## config.mk

```make
export PLATFORM = ihp-sg13g2
export DESIGN_NAME = vis_scan_flat
export DESIGN_NICKNAME = d
export VERILOG_FILES = /design/src/rtl/vis_pkg.sv /design/src/rtl/vis_scan_if.sv /design/src/rtl/vis_bin2bcd.sv /design/src/rtl/vis_scan.sv /design/src/flat_wrapper.sv
export SDC_FILE = /design/constraint.sdc
export NUM_CORES = 1
export LEC_CHECK = 0
export BUFFER_PORTS_ARGS = -buffer_cell sg13g2_buf_1
export CAP_MARGIN = 20
export CELL_PAD_IN_SITES_DETAIL_PLACEMENT = 0
export CELL_PAD_IN_SITES_GLOBAL_PLACEMENT = 1
export CORE_UTILIZATION = 51
export CTS_BUF_LIST = sg13g2_buf_16
export CTS_CLUSTER_SIZE = 8
export DETAILED_ROUTE_END_ITERATION = 6
export PLACE_DENSITY = 0.95
export SYNTH_ARGS = -nofsm -noshare
export SYNTH_HDL_FRONTEND = slang
export SYNTH_SLANG_ARGS = --single-unit
```

## constraint.sdc

```tcl
create_clock -name F50MHz -period 5.5 [get_ports F50MHz]
set_input_delay 0 -clock F50MHz [delete_from_list [all_inputs] [get_ports F50MHz]]
set_output_delay 0 -clock F50MHz [all_outputs]
set_load 0.03 [all_outputs]
```

## src/rtl/vis_pkg.sv

```systemverilog
// Shared constants for the seven-segment scanner: active-low glyph table,
// dash/blank patterns, display mode enumeration and a power-of-ten helper.
package vis_pkg;
  typedef enum logic {MODE_HEX = 1'b0, MODE_DEC = 1'b1} mode_e;

  // {g,f,e,d,c,b,a}, active-low; entry 15 is leftmost
  localparam logic [15:0][6:0] HEX_SEG = {
    7'h0E, 7'h06, 7'h21, 7'h46, 7'h03, 7'h08, 7'h10, 7'h00,
    7'h78, 7'h02, 7'h12, 7'h19, 7'h30, 7'h24, 7'h79, 7'h40
  };
  localparam logic [6:0] SEG_DASH  = 7'h3F;
  localparam logic [6:0] SEG_BLANK = 7'h7F;

  function automatic longint unsigned pow10(input int n);
    longint unsigned r;
    r = 1;
    for (int i = 0; i < n; i++) r = r * 10;
    return r;
  endfunction
endpackage

```

## src/rtl/vis_scan_if.sv

```systemverilog
// Host-side bundle of the scanner: load strobe with payload, status, and
// the multiplexed digit/segment drive.
interface vis_scan_if #(parameter int NDIG = 4);
  import vis_pkg::*;
  logic [4*NDIG-1:0] dat;
  logic [NDIG-1:0]   dp;
  mode_e             mode;
  logic              load;
  logic              busy;
  logic              ovf;
  logic [NDIG-1:0]   AN;
  logic [7:0]        SEG;

  modport master (output dat, dp, mode, load, input busy, ovf, AN, SEG);
  modport slave  (input dat, dp, mode, load, output busy, ovf, AN, SEG);
endinterface

```

## src/rtl/vis_bin2bcd.sv

```systemverilog
// Iterative shift-add-3 binary to BCD converter; one bit per cycle, 4*NDIG
// cycles per conversion. bcd is valid in the cycle done is high.
module vis_bin2bcd #(parameter int NDIG = 4) (
  input  logic              clk,
  input  logic              rst,
  input  logic              start,
  input  logic [4*NDIG-1:0] bin,
  output logic              done,
  output logic [4*NDIG-1:0] bcd
);
  localparam int W  = 4*NDIG;
  localparam int CW = $clog2(W);

  typedef enum logic {IDLE, RUN} st_e;
  st_e st, st_nxt;

  logic [W-1:0]  sh, sh_nxt, acc, acc_nxt, adj;
  logic [CW-1:0] cnt;

  always_comb begin
    adj = acc;
    for (int i = 0; i < NDIG; i++)
      if (acc[4*i +: 4] >= 4'd5) adj[4*i +: 4] = acc[4*i +: 4] + 4'd3;
    {acc_nxt, sh_nxt} = {adj, sh} << 1;
  end

  // the final step is exposed combinationally so the caller latches it on the done edge
  assign bcd = acc_nxt;

  always_comb begin
    st_nxt = st;
    done   = 1'b0;
    case (st)
      IDLE: if (start) st_nxt = RUN;
      RUN: if (cnt == CW'(W-1)) begin
        done   = 1'b1;
        st_nxt = IDLE;
      end
      default: st_nxt = IDLE;
    endcase
  end

  always_ff @(posedge clk or posedge rst) begin
    if (rst) begin
      st  <= IDLE;
      sh  <= '0;
      acc <= '0;
      cnt <= '0;
    end else begin
      st <= st_nxt;
      if (st == IDLE && start) begin
        sh  <= bin;
        acc <= '0;
        cnt <= '0;
      end else if (st == RUN) begin
        sh  <= sh_nxt;
        acc <= acc_nxt;
        cnt <= cnt + 1'b1;
      end
    end
  end
endmodule

```

## src/rtl/vis_scan.sv

```systemverilog
// Multiplexed seven-segment scanner with hex or decimal display of a loaded
// value. Define VIS_SCAN_LZB_EN to compile in decimal leading-zero blanking.
module vis_scan import vis_pkg::*; #(
  parameter int NDIG = 4,
  parameter int DIV  = 50000
) (
  input logic         F50MHz,
  input logic         BTN0,
  vis_scan_if.slave   bus
);
  localparam int W  = 4*NDIG;
  localparam int PW = $clog2(DIV);
  localparam int IW = (NDIG > 1) ? $clog2(NDIG) : 1;
  localparam longint unsigned LIM = pow10(NDIG);

  logic [PW-1:0]        pcnt;
  logic [IW-1:0]        idx, idx_nxt;
  logic                 wrap;
  logic [NDIG-1:0][3:0] disp;
  logic [NDIG-1:0]      dp_reg, dp_hold;
  logic                 dash;
  logic                 accept, start, big, done;
  logic [W-1:0]         bcd;
  logic [6:0]           glyph;

  assign wrap    = (pcnt == PW'(DIV-1));
  assign idx_nxt = !wrap ? idx : (idx == IW'(NDIG-1)) ? '0 : idx + 1'b1;
  assign accept  = bus.load && !bus.busy;
  assign big     = 64'(bus.dat) >= LIM;
  assign start   = accept && bus.mode == MODE_DEC && !big;

  vis_bin2bcd #(.NDIG(NDIG)) u_b2b (
    .clk(F50MHz), .rst(BTN0), .start(start), .bin(bus.dat), .done(done), .bcd(bcd)
  );

`ifdef VIS_SCAN_LZB_EN
  logic            dec;
  logic [NDIG-1:0] lz;
  always_comb begin
    lz[NDIG-1] = (disp[NDIG-1] == 4'd0);
    for (int i = NDIG-2; i >= 0; i--) lz[i] = lz[i+1] && (disp[i] == 4'd0);
    lz[0] = 1'b0;
  end
`endif

  always_comb begin
    glyph = dash ? SEG_DASH : HEX_SEG[disp[idx_nxt]];
`ifdef VIS_SCAN_LZB_EN
    if (!dash && dec && lz[idx_nxt]) glyph = SEG_BLANK;
`endif
  end

  always_ff @(posedge F50MHz or posedge BTN0) begin
    if (BTN0) begin
      pcnt     <= '0;
      idx      <= '0;
      disp     <= '0;
      dp_reg   <= '0;
      dp_hold  <= '0;
      dash     <= 1'b0;
      bus.busy <= 1'b0;
      bus.ovf  <= 1'b0;
      bus.AN   <= ~NDIG'(1);
      bus.SEG  <= 8'hC0;
`ifdef VIS_SCAN_LZB_EN
      dec      <= 1'b0;
`endif
    end else begin
      pcnt    <= wrap ? '0 : pcnt + 1'b1;
      idx     <= idx_nxt;
      bus.AN  <= ~(NDIG'(1) << idx_nxt);
      bus.SEG <= {~dp_reg[idx_nxt], glyph};
      if (accept) begin
        bus.ovf <= (bus.mode == MODE_DEC) && big;
        if (bus.mode == MODE_HEX || big) begin
          disp   <= bus.dat;
          dp_reg <= bus.dp;
          dash   <= (bus.mode == MODE_DEC);
`ifdef VIS_SCAN_LZB_EN
          dec    <= 1'b0;
`endif
        end else begin
          dp_hold  <= bus.dp;
          bus.busy <= 1'b1;
        end
      end
      if (done) begin
        disp     <= bcd;
        dp_reg   <= dp_hold;
        dash     <= 1'b0;
        bus.busy <= 1'b0;
`ifdef VIS_SCAN_LZB_EN
        dec      <= 1'b1;
`endif
      end
    end
  end
endmodule
```

## src/flat_wrapper.sv

```systemverilog
// flat-port wrapper written by rule: the top's interface ports become plain ports
module vis_scan_flat import vis_pkg::*;
#(
  parameter int NDIG = 4,
  parameter int DIV  = 50000
)
  (F50MHz, BTN0, bus_dat, bus_dp, bus_mode, bus_load, bus_busy, bus_ovf, bus_AN, bus_SEG);
  vis_scan_if #(.NDIG(NDIG)) bus_i ();
  input logic F50MHz;
  input logic BTN0;
  input wire logic [$bits(bus_i.dat)-1:0] bus_dat;
  input wire logic [$bits(bus_i.dp)-1:0] bus_dp;
  input wire logic [$bits(bus_i.mode)-1:0] bus_mode;
  input wire logic [$bits(bus_i.load)-1:0] bus_load;
  output wire logic [$bits(bus_i.busy)-1:0] bus_busy;
  output wire logic [$bits(bus_i.ovf)-1:0] bus_ovf;
  output wire logic [$bits(bus_i.AN)-1:0] bus_AN;
  output wire logic [$bits(bus_i.SEG)-1:0] bus_SEG;
  assign bus_i.dat = bus_dat;
  assign bus_i.dp = bus_dp;
  assign bus_i.mode = bus_mode;
  assign bus_i.load = bus_load;
  assign bus_busy = bus_i.busy;
  assign bus_ovf = bus_i.ovf;
  assign bus_AN = bus_i.AN;
  assign bus_SEG = bus_i.SEG;
  vis_scan #(.NDIG(NDIG), .DIV(DIV)) u_core (.F50MHz(F50MHz), .BTN0(BTN0), .bus(bus_i));
endmodule
```

After elaboration in Yosys (flattened, before gate mapping). Memory sizes are Yosys's and may differ from the RTL's. Index checks and enable logic that the tools add are counted. Widths: inputs -> output; s select.

Bits in registers: 94. Memory bits (read-only): 112. Input bits: 24. Output and inout bits: 14. Word-level logic and storage cells: 92. Memories kept: 1.

Add/subtract/negate cells: 7. Magnitude comparators: 7. Equality and inequality tests: 4. Shift-type cells: 1. Muxes and demuxes: 36. Bitwise logic cells: 5. Reductions and logical operators: 14.

Memory list: (no name shown) (words 16, width 7, read ports 1, clocked after Yosys merged registers in 0, write ports 0, line vis_scan.sv:47) `glyph = dash ? SEG_DASH : HEX_SEG[disp[idx_nxt]];`.

Operators by type and width (count): $mux 16 (8); $mux 4 (9); $add 16x1->16 const B (1); $eq 16x16->1 const B (1); $ge 16x14->1 const B (1); $ge 4x3->1 const B (4); $mux 7 (2); $add 4x2->4 const B (3); $mux 1 (11); $bmux 4 s2 (1); $reduce_and 2->1 (3); $reduce_bool 2->1 (3); $logic_and 1x1->1 (5); $lt 4x5->1 const B (1); $add 4x1->4 const B (1); $eq 4x4->1 const B (1); $mux 2 (2); $not 1->1 (4); $not 4->4 (1); $shl 1x2->4 const A (1); $add 3x2->3 const B (1); $lt 2x3->1 const B (1); $mux 3 (1); $add 2x1->2 const B (1); 6 further kinds (7).

Depth between registers and ports, before layout. Gate-level depths: netlist of the first run.

Depth in word-level cells: 8. Mapped depth: 11. Mapped depth without buffers: 7.

Hierarchy. From an unflattened synthesis of the first run, not the netlist that was laid out.

Cells, all modules: 611. Area, all modules: 9773.7 um2.

By module, submodules not included: vis_scan (instances 1, cells an instance 390, area each 6094.2 um2, sequential area each 2792.4 um2); vis_bin2bcd (instances 1, cells an instance 221, area each 3679.5 um2, sequential area each 1812.6 um2).

Least setup slack after synthesis of the first run. No wires, ideal clock.

Path type: flip-flop to flip-flop. Start: register u_core.pcnt[0]. End: register u_core.bus.SEG[6] (netlist name). Setup time: 0.119 ns. Arrival time: 1.401 ns. Required time: 5.381 ns. Slack: 3.980 ns. Cell stages (with the launch flop): 11. Path buffers: 3. Period minus slack after synthesis: 1.520 ns. Cell sequence: dfrbpq_1 and4_1 buf_4 and3_1 buf_8 buf_8 and4_1 o21ai_1 a22oi_1 nand4_1 a21o_1.

Word-level cells in the longest chain between the ends: 7.

Ends and longest elaborated chain: from (decl) (line vis_scan.sv:16) `logic [PW-1:0] pcnt;`; from (signal assigned) (line vis_scan.sv:69) `pcnt <= wrap ? '0 : pcnt + 1'b1;`; $eq 16x16->1 (line vis_scan.sv:26) `assign wrap = (pcnt == PW'(DIV-1));`; $mux 2 (line vis_scan.sv:27) `assign idx_nxt = !wrap ? idx : (idx == IW'(NDIG-1)) ? '0 : idx + 1'b1;`; $bmux 4 s2 (line vis_scan.sv:47); $mux 4 (implied by the code) (line vis_scan.sv:47); $mem_v2 16x7; $mux 7 (implied by the code) (line vis_scan.sv:47); $mux 7 (line vis_scan.sv:47).

No other way between the ends. The select of a mux whose other input is x is not followed. A chain may end at the register's enable or synchronous reset.

Worst setup path in the final report of the first run.
Start: register u_core.pcnt[0]. End: register u_core.bus.SEG[0] (netlist name).

Word-level cells in the longest chain between the ends: 7.

Ends and longest elaborated chain: $eq 16x16->1 (line vis_scan.sv:26); $mux 2 (line vis_scan.sv:27); $bmux 4 s2 (line vis_scan.sv:47); $mux 4 (implied by the code) (line vis_scan.sv:47); $mem_v2 16x7; $mux 7 (implied by the code) (line vis_scan.sv:47); $mux 7 (line vis_scan.sv:47); named net u_core.glyph[0] (line vis_scan.sv:24) `logic [6:0] glyph;`.

The timed path passes the listed nets, and every way through them passes these cells. The select of a mux whose other input is x is not followed.

==> results of run 1 <==
metrics by stage:
stage / cells / instance area [um2] / worst slack, ns
CTS: 641 / 10700 / 3.53
global route: 641 / 10700 / 3.30
floorplan: 571 / 9640 / 3.67
global placement: 617 / 9810 / 3.60
finish: 641 / 10700 / 3.50
detailed placement: 617 / 9810 / 3.55
cell usage after synthesis (all sizes together):
cell / instances / area share [%]
mux2: 53 / 10
dfrbpq: 94 / 48
a221oi: 1 / 0.15
a22oi: 14 / 1.6
o21ai: 67 / 6.3
and4: 14 / 2.2
or3: 2 / 0.26
nand3: 13 / 1.2
nor2b: 5 / 0.47
inv: 13 / 0.73
nor4: 18 / 2.7
nand2b: 5 / 0.47
a21o: 3 / 0.40
xor2: 9 / 1.4
or2: 12 / 1.1
nand2: 81 / 6.2
nor2: 34 / 2.6
buf: 46 / 5.2
nand3b: 1 / 0.13
a21oi: 45 / 4.4
nand4: 6 / 0.68
and2: 14 / 1.3
and3: 3 / 0.40
nor3: 5 / 0.47
xnor2: 13 / 2.0
cell type report:
class	count	area [um2]
fill	996	7940
clock inverter	2	10.9
timing repair buffer	97	749
sequential	94	4600
inverter	13	70.8
multi-input combinational	418	4470
clock buffer	17	771
layout by cell type, fill, tap and decap left out, drive strengths merged, types with 12 or more instances in the layout:
cell and n:
a22oi 14, nor4 18, dfrbpq 94, nor2 34, nand2 81, buf 109
o21ai 67, a21oi 45, or2 12, and2 14, and4 14, nand3 13
xnor2 13, mux2 53, inv 15
tightest hold or removal path, stage by stage:
cell     delay [ns]
buf_1          0.09
nand2_1        0.05
a21oi_1        0.05
metal layers:
layer   GRT usage, %  up-vias
Metal1             -     2206
Metal2          21.6     1908
Metal3          11.5      162
Metal4         0.215        2
Metal5             0        -
path summary, 6_finish.rpt:
check	startpoint	to	slack, ns	cells past startpoint
hold / removal	bus_dat[0]	u_core.u_b2b.sh[0]$_DFFE_PP0P_	0.01	3
setup / recovery	u_core.pcnt[0]$_DFF_PP0_	u_core.bus.SEG[0]$_DFF_PP0_	3.50	10
max in group asynchronous	BTN0	u_core.disp[15]$_DFFE_PP0P_	4.35	6
setup reg to reg	u_core.pcnt[0]$_DFF_PP0_	u_core.bus.SEG[0]$_DFF_PP0_	3.50	10
hold reg to reg	u_core.bus.ovf$_DFFE_PP0P_	u_core.bus.ovf$_DFFE_PP0P_	0.28	2
min in group asynchronous	BTN0	u_core.dp_reg[1]$_DFFE_PP0P_	0.13	2
kinds of logic (layout without fill, tap and decap cells):
logic type	Yosys count	count (layout)	share of synthesized area (%)
AOI/OAI and AO/OA	130	130	12.8
xor gates and xnor gates	22	22	3.31
buffers and inverters	59	129	5.93
DFF	94	94	47.8
muxes	53	53	9.99
and+or+nand+nor	213	213	20.2
where the power goes:
| group | total [mW] | internal [mW] | switching, mW |
|---|---|---|---|
| clock network | 0.649 | 0.447 | 0.202 |
| logic | 0.517 | 0.234 | 0.282 |
| registers | 1.32 | 1.22 | 0.108 |
==> impl_metrics.env, run 1 <==
export IMPL_status="complete, but fails checks"
export IMPL_critPathMaxFanout=7
export IMPL_layout_drive_gt1_share_pct=5.15
export IMPL_p_leak_nw=558
export IMPL_core_area_mm2=0.0186
export IMPL_cts_hold_buf=5
export IMPL_clk_path_buf_depth=2
export IMPL_place_congestion=0.472
export IMPL_die_y_um=172
export IMPL_finalSetupViolCount=0
export IMPL_cts_made_buffers=17
export IMPL_skew_ns=0.00271
export IMPL_worstHoldPathType="input pin to flop"
export IMPL_start_util_pct=51.8
export IMPL_avgRoutedWirePerCell_um=25.9
export IMPL_n_tap_cell=0
export IMPL_wl_metal2_mm=9.21
export IMPL_worstPathCellList="and4_1 -> and3_1 -> buf_1 -> buf_1 -> buf_1 -> a21oi_1 -> o21ai_1 -> a22oi_1 -> a221oi_1 -> a22oi_1"
export IMPL_dieArea_mm2=0.0298
export IMPL_drt_initial_drc_count=285
export IMPL_drv_fanout=1
export IMPL_synth_seq_cells=94
export IMPL_cp_data_arrival_time_ns=2.09
export IMPL_synth_area_mm2=0.00964
export IMPL_viasPerCell=6.67
export IMPL_wl_mm=16.6
export IMPL_antenna_cells=0
export IMPL_violations="max-fanout violations"
export IMPL_drt_pass1_iterations=4
export IMPL_rsz0062_at_grt="no"
export IMPL_ant_nets=0
export IMPL_final_min_clock_period_ns=2.00
export IMPL_avgSynthCellArea_um2=16.9
export IMPL_root_buffer="buf_16"
export IMPL_drc_errors=0
export IMPL_grt_overflow_total=0
export IMPL_setup_tns_final_ns=0
export IMPL_synthesis_nets=595
export IMPL_cts_sinks=94
export IMPL_postCtsSetupBuffers=0
export IMPL_ctsResizeCount=0
export IMPL_crit_slowest_cell="and4_1"
export IMPL_fin_crit_sh_pct=36.4
export IMPL_p_per_area_mw_per_mm2=233
export IMPL_layout_nets=665
export IMPL_portBuffers=37
export IMPL_slew_violations=0
export IMPL_dr_total_vias=4278
export IMPL_drv_cap=0
export IMPL_grt_pass1_wl_mm=27.4
export IMPL_clkTransAtPathRegs_ns=0.02
export IMPL_syn2layout_area_growth_pct=10.7
export IMPL_ir_drop_mv=1.96
export IMPL_wl_metal4_um=787
export IMPL_crit_path_frequent_cell="buf_1"
export IMPL_cp_required_ns=5.58
export IMPL_worst_pin_slew_ns=0.320
export IMPL_rows=36
export IMPL_cp_buffers_inverters=3
export IMPL_path_class="flop to flop"
export IMPL_antenna_found_initial=0
export IMPL_dr_wl_metal3_mm=6.58
export IMPL_grtUsageTotal_pct=8.03
export IMPL_htree_levels=4
export IMPL_synthDistinctLibCells=33
export IMPL_cp_slowest_stage_delay_ns=0.25
export IMPL_tritoncts="built"
export IMPL_first_global_vias=4321
export IMPL_yosys_warnings=1
export IMPL_die_w_um=172
export IMPL_critical_path_top_delay_family="compound AO/OA/AOI/OAI gates"
export IMPL_insertion_delay_ns=0.21
export IMPL_worst_hold_slack_ns=0.0117
export IMPL_post_route_util_pct=57.3
export IMPL_top_layer="Metal5"
export IMPL_critPathCaptureType="flop"
export IMPL_relSlewSlack_pct=87.2
export IMPL_hold_violations=0
export IMPL_p_total_mw=2.49
export IMPL_max_freq_mhz=499
export IMPL_dpl_hpwl_mm=12.6
export IMPL_start_kind="flop"
export IMPL_ys_seq_area_share_pct=47.8
export IMPL_synthCells=571
export IMPL_grt_max_degree=17
export IMPL_io_pins=38
Power figures use the tool's default switching activity.
==> inputs of run 2 (changes only) <==
Settings changed: CORE_UTILIZATION 51 to 49, PLACE_DENSITY 0.95 to 0.92.
Clock period 5.5 ns to 1.9 ns, I/O delays scaled along.
==> impl_metrics.env, run 2 (synthesis results as in run 1) <==
export IMPL_p_total_mw=7.27
export IMPL_htree_levels=4
export IMPL_cp_buffers_inverters=1
export IMPL_r2r_cells=8
export IMPL_fin_crit_sh_pct=93.4
export IMPL_grt_use_metal4_pct=0.0147
export IMPL_ant_nets=0
export IMPL_grt_busiest_layer="Metal2"
export IMPL_stdcell_area_mm2=0.0109
export IMPL_avgRoutedWirePerCell_um=25.7
export IMPL_critPathMaxFanout=8
export IMPL_ir_drop_mv=10.8
export IMPL_drv_cap=0
export IMPL_grtUsageTotal_pct=7.68
export IMPL_grt_overflow_total=0
export IMPL_drt_initial_drc_count=261
export IMPL_cp_slowest_stage_delay_ns=0.25
export IMPL_worstPathCellList="and4_2 -> and3_2 -> buf_2 -> a21oi_1 -> nor4_2 -> a22oi_1 -> a221oi_1 -> a22oi_1"
export IMPL_mostFrequentLayoutCells="buf_1, dfrbpq_1, nand2_1"
export IMPL_r2r_slack_ns=0.13
export IMPL_viasPerCell=6.67
export IMPL_whs_endpoint="u_core.dp_hold[2]$_DFFE_PP0P_"
export IMPL_dpl_hpwl_mm=13.0
export IMPL_drc_errors=0
export IMPL_cts_sinks=94
export IMPL_layout_commonest_cell="buf_1"
export IMPL_dieArea_mm2=0.0307
export IMPL_crit_slowest_cell="and4_2"
export IMPL_post_route_util_pct=57.1
export IMPL_clk_path_buf_depth=2
export IMPL_p_leak_nw=577
export IMPL_min_from="bus_dp[2]"
export IMPL_die_y_um=175
export IMPL_metal3_usage_pct=11.3
export IMPL_min_path_cells=2
export IMPL_insertion_delay_ns=0.21
export IMPL_layout_nets=686
export IMPL_skew_ns=0.00606
export IMPL_cts_made_buffers=17
export IMPL_first_global_vias=4412
export IMPL_syn2layout_area_growth_pct=12.6
export IMPL_place_inst=630
export IMPL_violations="max-fanout violations"
export IMPL_rows=36
export IMPL_final_min_clock_period_ns=1.77
export IMPL_cp_data_arrival_time_ns=1.86
export IMPL_relSlewSlack_pct=86.5
export IMPL_worstHoldPathType="input pin to flop"
export IMPL_die_w_um=175
export IMPL_n_tap_cell=0
export IMPL_slew_violations=0
export IMPL_grtUsagemetal2_pct=20.5
export IMPL_rsz0062_at_grt="no"
export IMPL_cp_required_ns=1.98
export IMPL_setup_tns_final_ns=0
export IMPL_grt_max_degree=17
export IMPL_antenna_found_initial=0
export IMPL_start_util_pct=50.7
export IMPL_status="complete, but fails checks"
export IMPL_root_buffer="buf_16"
export IMPL_critPathCaptureType="flop"
export IMPL_tritoncts="built"
export IMPL_layout_drive_gt1_share_pct=7.25
export IMPL_instances_no_fill=662
export IMPL_dr_total_vias=4415
export IMPL_max_freq_mhz=564
export IMPL_finalSetupViolCount=0
export IMPL_crit_path_frequent_cell="a22oi_1"
export IMPL_worst_pin_slew_ns=0.340
export IMPL_reg2reg_from="u_core.pcnt[0]$_DFF_PP0_"
export IMPL_io_pins=38
export IMPL_clkTransAtPathRegs_ns=0.02
export IMPL_portBuffers=37
export IMPL_path_class="flop to flop"
export IMPL_p_per_area_mw_per_mm2=669
export IMPL_dpl_cell_area_mm2=0.00993
export IMPL_antenna_cells=0
export IMPL_core_area_mm2=0.0190
export IMPL_hold_violations=0
export IMPL_critical_path_top_delay_family="simple AND/OR/NAND/NOR gates"
export IMPL_wl_mm=17.0
export IMPL_start_kind="flop"
export IMPL_worstReg2RegEnd="u_core.bus.SEG[0]$_DFF_PP0_"
export IMPL_place_congestion=0.495
export IMPL_grt_pass1_wl_mm=27.8
export IMPL_drt_pass1_iterations=4
export IMPL_drv_fanout=1
==> run 2: worst reg2reg max path, stage delays in order (launching register included) <==
cell,delay [ns]
dfrbpq_1,0.22
and4_2,0.25
and3_2,0.19
buf_2,0.13
a21oi_1,0.09
nor4_2,0.25
a22oi_1,0.23
a221oi_1,0.19
a22oi_1,0.08
==> run 2: layout make-up <==
cell class	count	area, um2
repair buffers	118	936
multi-input cells	418	4470
clock inverters	2	10.9
clock buffers	17	771
flip-flops and latches	94	4600
fillers	997	8150
inverters	13	70.8
==> run 2: worst max-delay path by stage <==
stage | cells after the start | slack (ns) | startpoint | to
after global routing | 8 | 0.02 | u_core.pcnt[0]$_DFF_PP0_ | u_core.bus.SEG[0]$_DFF_PP0_
after floorplan | 1 | 0.07 | BTN0 | u_core.bus.AN[0]$_DFF_PP0_
final | 8 | 0.13 | u_core.pcnt[0]$_DFF_PP0_ | u_core.bus.SEG[0]$_DFF_PP0_
after global placement | 9 | 0.18 | u_core.pcnt[0]$_DFF_PP0_ | u_core.bus.SEG[1]$_DFF_PP0_
after CTS | 9 | 0.06 | u_core.pcnt[0]$_DFF_PP0_ | u_core.bus.SEG[2]$_DFF_PP0_
after detailed placement | 9 | 0.07 | u_core.pcnt[0]$_DFF_PP0_ | u_core.bus.SEG[2]$_DFF_PP0_
==> run 2: per-layer routing <==
layer / part of all wire (%) / wire (um)
Metal2: 54 / 9260
Metal4: 4.4 / 745
Metal5: 0.018 / 3
Metal3: 41 / 6990
==> run 2: timing repair <==
action                     in CTS  in global routing
setup endpoints to repair       0                  8
hold endpoints to repair        5                  0
resized for setup               0                  2
hold buffers                    5                  0
setup buffers                   0                  8
==> run 2: report_power, final <==
part	total (mW)	switching, mW	internal, mW
Clock	1.89	0.596	1.29
Sequential	3.83	0.314	3.52
Combinational	1.55	0.836	0.709
==> run 2: metrics by stage <==
stage                     hold WS [ns]  worst slack (ns)
after floorplan                  0.105            0.0706
after global placement           0.213             0.177
after detailed placement         0.215            0.0713
after CTS                      0.00266            0.0625
after global routing            0.0202            0.0162
final                          0.00944             0.126
==> inputs of run 3 (changes only) <==
Settings changed: ABC_CLOCK_PERIOD_IN_PS set to 1900, GPL_ROUTABILITY_DRIVEN set to 0, SYNTH_HIERARCHICAL set to 1.
==> impl_metrics.env, run 3 <==
export IMPL_core_area_mm2=0.0191
export IMPL_drt_initial_drc_count=329
export IMPL_layout_commonest_cell="buf_1"
export IMPL_mostFrequentLayoutCells="buf_1, dfrbpq_1, a21oi_1"
export IMPL_dr_wl_metal3_mm=7.32
export IMPL_insertion_delay_ns=0.21
export IMPL_synth_seq_cells=94
export IMPL_p_clk_share_pct=30.8
export IMPL_drv_fanout=1
export IMPL_critPathCaptureType="flop"
export IMPL_wl_metal4_um=813
export IMPL_htree_levels=4
export IMPL_status="complete, but fails checks"
export IMPL_p_int_mw=4.82
export IMPL_layout_nets=730
export IMPL_rows=36
export IMPL_root_buffer="buf_16"
export IMPL_wl_metal2_mm=9.54
export IMPL_multi_input_area_mm2=0.00463
export IMPL_pwr_share_comb_pct=15.2
export IMPL_clk_path_buf_depth=2
export IMPL_synthDistinctLibCells=34
export IMPL_synth_top_area_share_pct=47.1
export IMPL_p_sw_share_pct=21.2
export IMPL_io_pins=38
export IMPL_start_kind="flop"
export IMPL_synth_flop_cell="dfrbpq_1"
export IMPL_die_y_um=176
export IMPL_skew_ns=0.00832
export IMPL_cts_made_buffers=17
export IMPL_synth_comb_area_leader="simple AND/OR/NAND/NOR gates"
export IMPL_post_route_util_pct=57.7
export IMPL_violations="max-fanout violations"
export IMPL_setup_tns_final_ns=0
export IMPL_cts_sinks=94
export IMPL_slew_violations=0
export IMPL_dieArea_mm2=0.0311
export IMPL_worstHoldPathType="input pin to flop"
export IMPL_cp_data_arrival_time_ns=1.87
export IMPL_dpl_hpwl_mm=13.8
export IMPL_synthCells=611
export IMPL_yosys_top_cells_count="dfrbpq_1, a21oi_1, nand2_1"
export IMPL_p_per_area_mw_per_mm2=554
export IMPL_synth_area_leaders="dfrbpq_1, a21oi_1, o21ai_1, nand2_1, mux2_1"
export IMPL_synthSimpleGateAreaFrac_pct=23.4
export IMPL_die_w_um=176
export IMPL_p_leak_nw=576
export IMPL_ys_seq_area_share_pct=47.1
export IMPL_drt_pass1_iterations=5
export IMPL_drv_cap=0
export IMPL_power_switching_mw=1.29
export IMPL_path_class="flop to flop"
export IMPL_grt_pass1_wl_mm=29.1
export IMPL_fin_crit_sh_pct=93.3
export IMPL_grt_overflow_total=0
export IMPL_grtUsageTotal_pct=7.99
export IMPL_critPathMaxFanout=8
export IMPL_drc_errors=0
export IMPL_portBuffers=37
export IMPL_grt_max_degree=17
export IMPL_layout_drive_gt1_share_pct=4.96
export IMPL_antenna_found_initial=0
export IMPL_relSlewSlack_pct=86.9
export IMPL_finalSetupViolCount=0
export IMPL_viasPerCell=6.71
export IMPL_synthMuxAreaShare_pct=4.31
export IMPL_n_tap_cell=0
export IMPL_synth_most_common_cell="dfrbpq_1"
export IMPL_final_min_clock_period_ns=1.77
export IMPL_synth_area_mm2=0.00977
export IMPL_avgRoutedWirePerCell_um=25.1
export IMPL_tritoncts="built"
export IMPL_cp_required_ns=2.00
export IMPL_max_freq_mhz=564
export IMPL_clkTransAtPathRegs_ns=0.02
export IMPL_synth_compound_area_share_pct=16.5
export IMPL_avgSynthCellArea_um2=16.0
export IMPL_ir_drop_mv=9.00
export IMPL_ant_nets=0
export IMPL_wl_mm=17.7
export IMPL_dr_total_vias=4739
export IMPL_hold_violations=0
export IMPL_antenna_cells=0
export IMPL_yosys_area_share_xor_xnor_pct=3.12
export IMPL_syn2layout_area_growth_pct=12.9
export IMPL_yosys_area_top_type="dfrbpq_1"
export IMPL_worst_pin_slew_ns=0.328
export IMPL_rsz0062_at_grt="no"
export IMPL_fillers=1003
export IMPL_p_seq_share_pct=54.0
export IMPL_seq_area_mm2=0.00460
export IMPL_start_util_pct=51.1
export IMPL_first_global_vias=4689
export IMPL_yosys_warnings=5
export IMPL_synthesis_nets=635
## run 3: cell count changes in the layout (fill, tap and decap cells not counted), moves of 12 or more
| cell | delta |
|---|---|
| nor2_1 | -13 |
| a21oi_1 | +36 |
| nor2b_1 | +12 |
| and2_1 | +25 |
| mux2_1 | -31 |
## run 3: layer usage
| metal | global-route usage, % | vias up | part of all wire, % |
|---|---|---|---|
| Metal1 | - | 2398 | - |
| Metal2 | 21.8 | 2159 | 54 |
| Metal3 | 11.4 | 176 | 41 |
| Metal4 | 0 | 6 | 4.6 |
| Metal5 | 0 | - | 0.15 |
## run 3: final timing paths
kind | from | to | slack, ns | cells after the start
max | u_core/pcnt[0]$_DFF_PP0_ | u_core/bus.SEG[6]$_DFF_PP1_ | 0.13 | 9
min | bus_load | u_core/bus.ovf$_DFFE_PP0P_ | 0.04 | 4
max reg2reg | u_core/pcnt[0]$_DFF_PP0_ | u_core/bus.SEG[6]$_DFF_PP1_ | 0.13 | 9
min reg2reg | u_core/u_b2b/sh[5]$_DFFE_PP0P_ | u_core/u_b2b/sh[6]$_DFFE_PP0P_ | 0.28 | 2
max in group asynchronous | BTN0 | u_core/pcnt[15]$_DFF_PP0_ | 1.21 | 4
min in group asynchronous | BTN0 | u_core/bus.busy$_DFFE_PP0P_ | 0.15 | 2
## run 3: power groups by stage
stage | clock network [mW] | registers, mW | logic (mW)
global placement | 0 | 3.30 | 0.880
floorplan | 0 | 3.26 | 0.710
CTS | 1.90 | 3.30 | 0.922
finish | 1.88 | 3.30 | 0.933
global route | 1.97 | 3.34 | 1.03
detailed placement | 0 | 3.31 | 0.908
## run 3: what timing repair did
action | CTS | global route
resized for setup | 0 | 1
endpoints found under the hold margin | 7 | 0
hold buffers | 6 | 0
setup buffers | 0 | 3
setup endpoints to repair | 0 | 3
## run 3: critical path, stage by stage (launching register included)
cell and delay [ns]:
dfrbpq_1 0.22, and4_2 0.23, and2_1 0.15, buf_1 0.18, buf_1 0.17, and4_1 0.19
o21ai_1 0.14, a22oi_1 0.16, a22oi_1 0.10, a21o_1 0.12
## run 3: cells by family (layout without fill, tap and decap cells)
family,after synthesis,in the layout
and+or+nand+nor,240,240
AOI/OAI and AO/OA,170,170
DFF,94,94
buffers and inverters,63,158
muxes,23,23
xor gates and xnor gates,21,21
## run 3: area by class of cell
cell class                      count  share of cell area (%)
Multi-Input combinational cell    454                    41.9
Sequential cell                    94                    41.7
Timing Repair Buffer              114                    8.04
Clock buffer                       17                    6.99
Inverter                           25                    1.25
Clock inverter                      2                  0.0986
## run 3: metrics by stage
step | area, um2 | setup WS [ns] | power [mW] | cells | hold WS (ns)
after floorplan | 9770 | 0.427 | 3.97 | 611 | 0.104
after global placement | 10100 | 0.200 | 4.18 | 678 | 0.193
after detailed placement | 10100 | 0.168 | 4.22 | 678 | 0.207
after CTS | 11000 | 0.145 | 6.12 | 703 | 0.0268
after global routing | 11000 | 0.000784 | 6.34 | 706 | 0.0582
final | 11000 | 0.127 | 6.12 | 706 | 0.0411
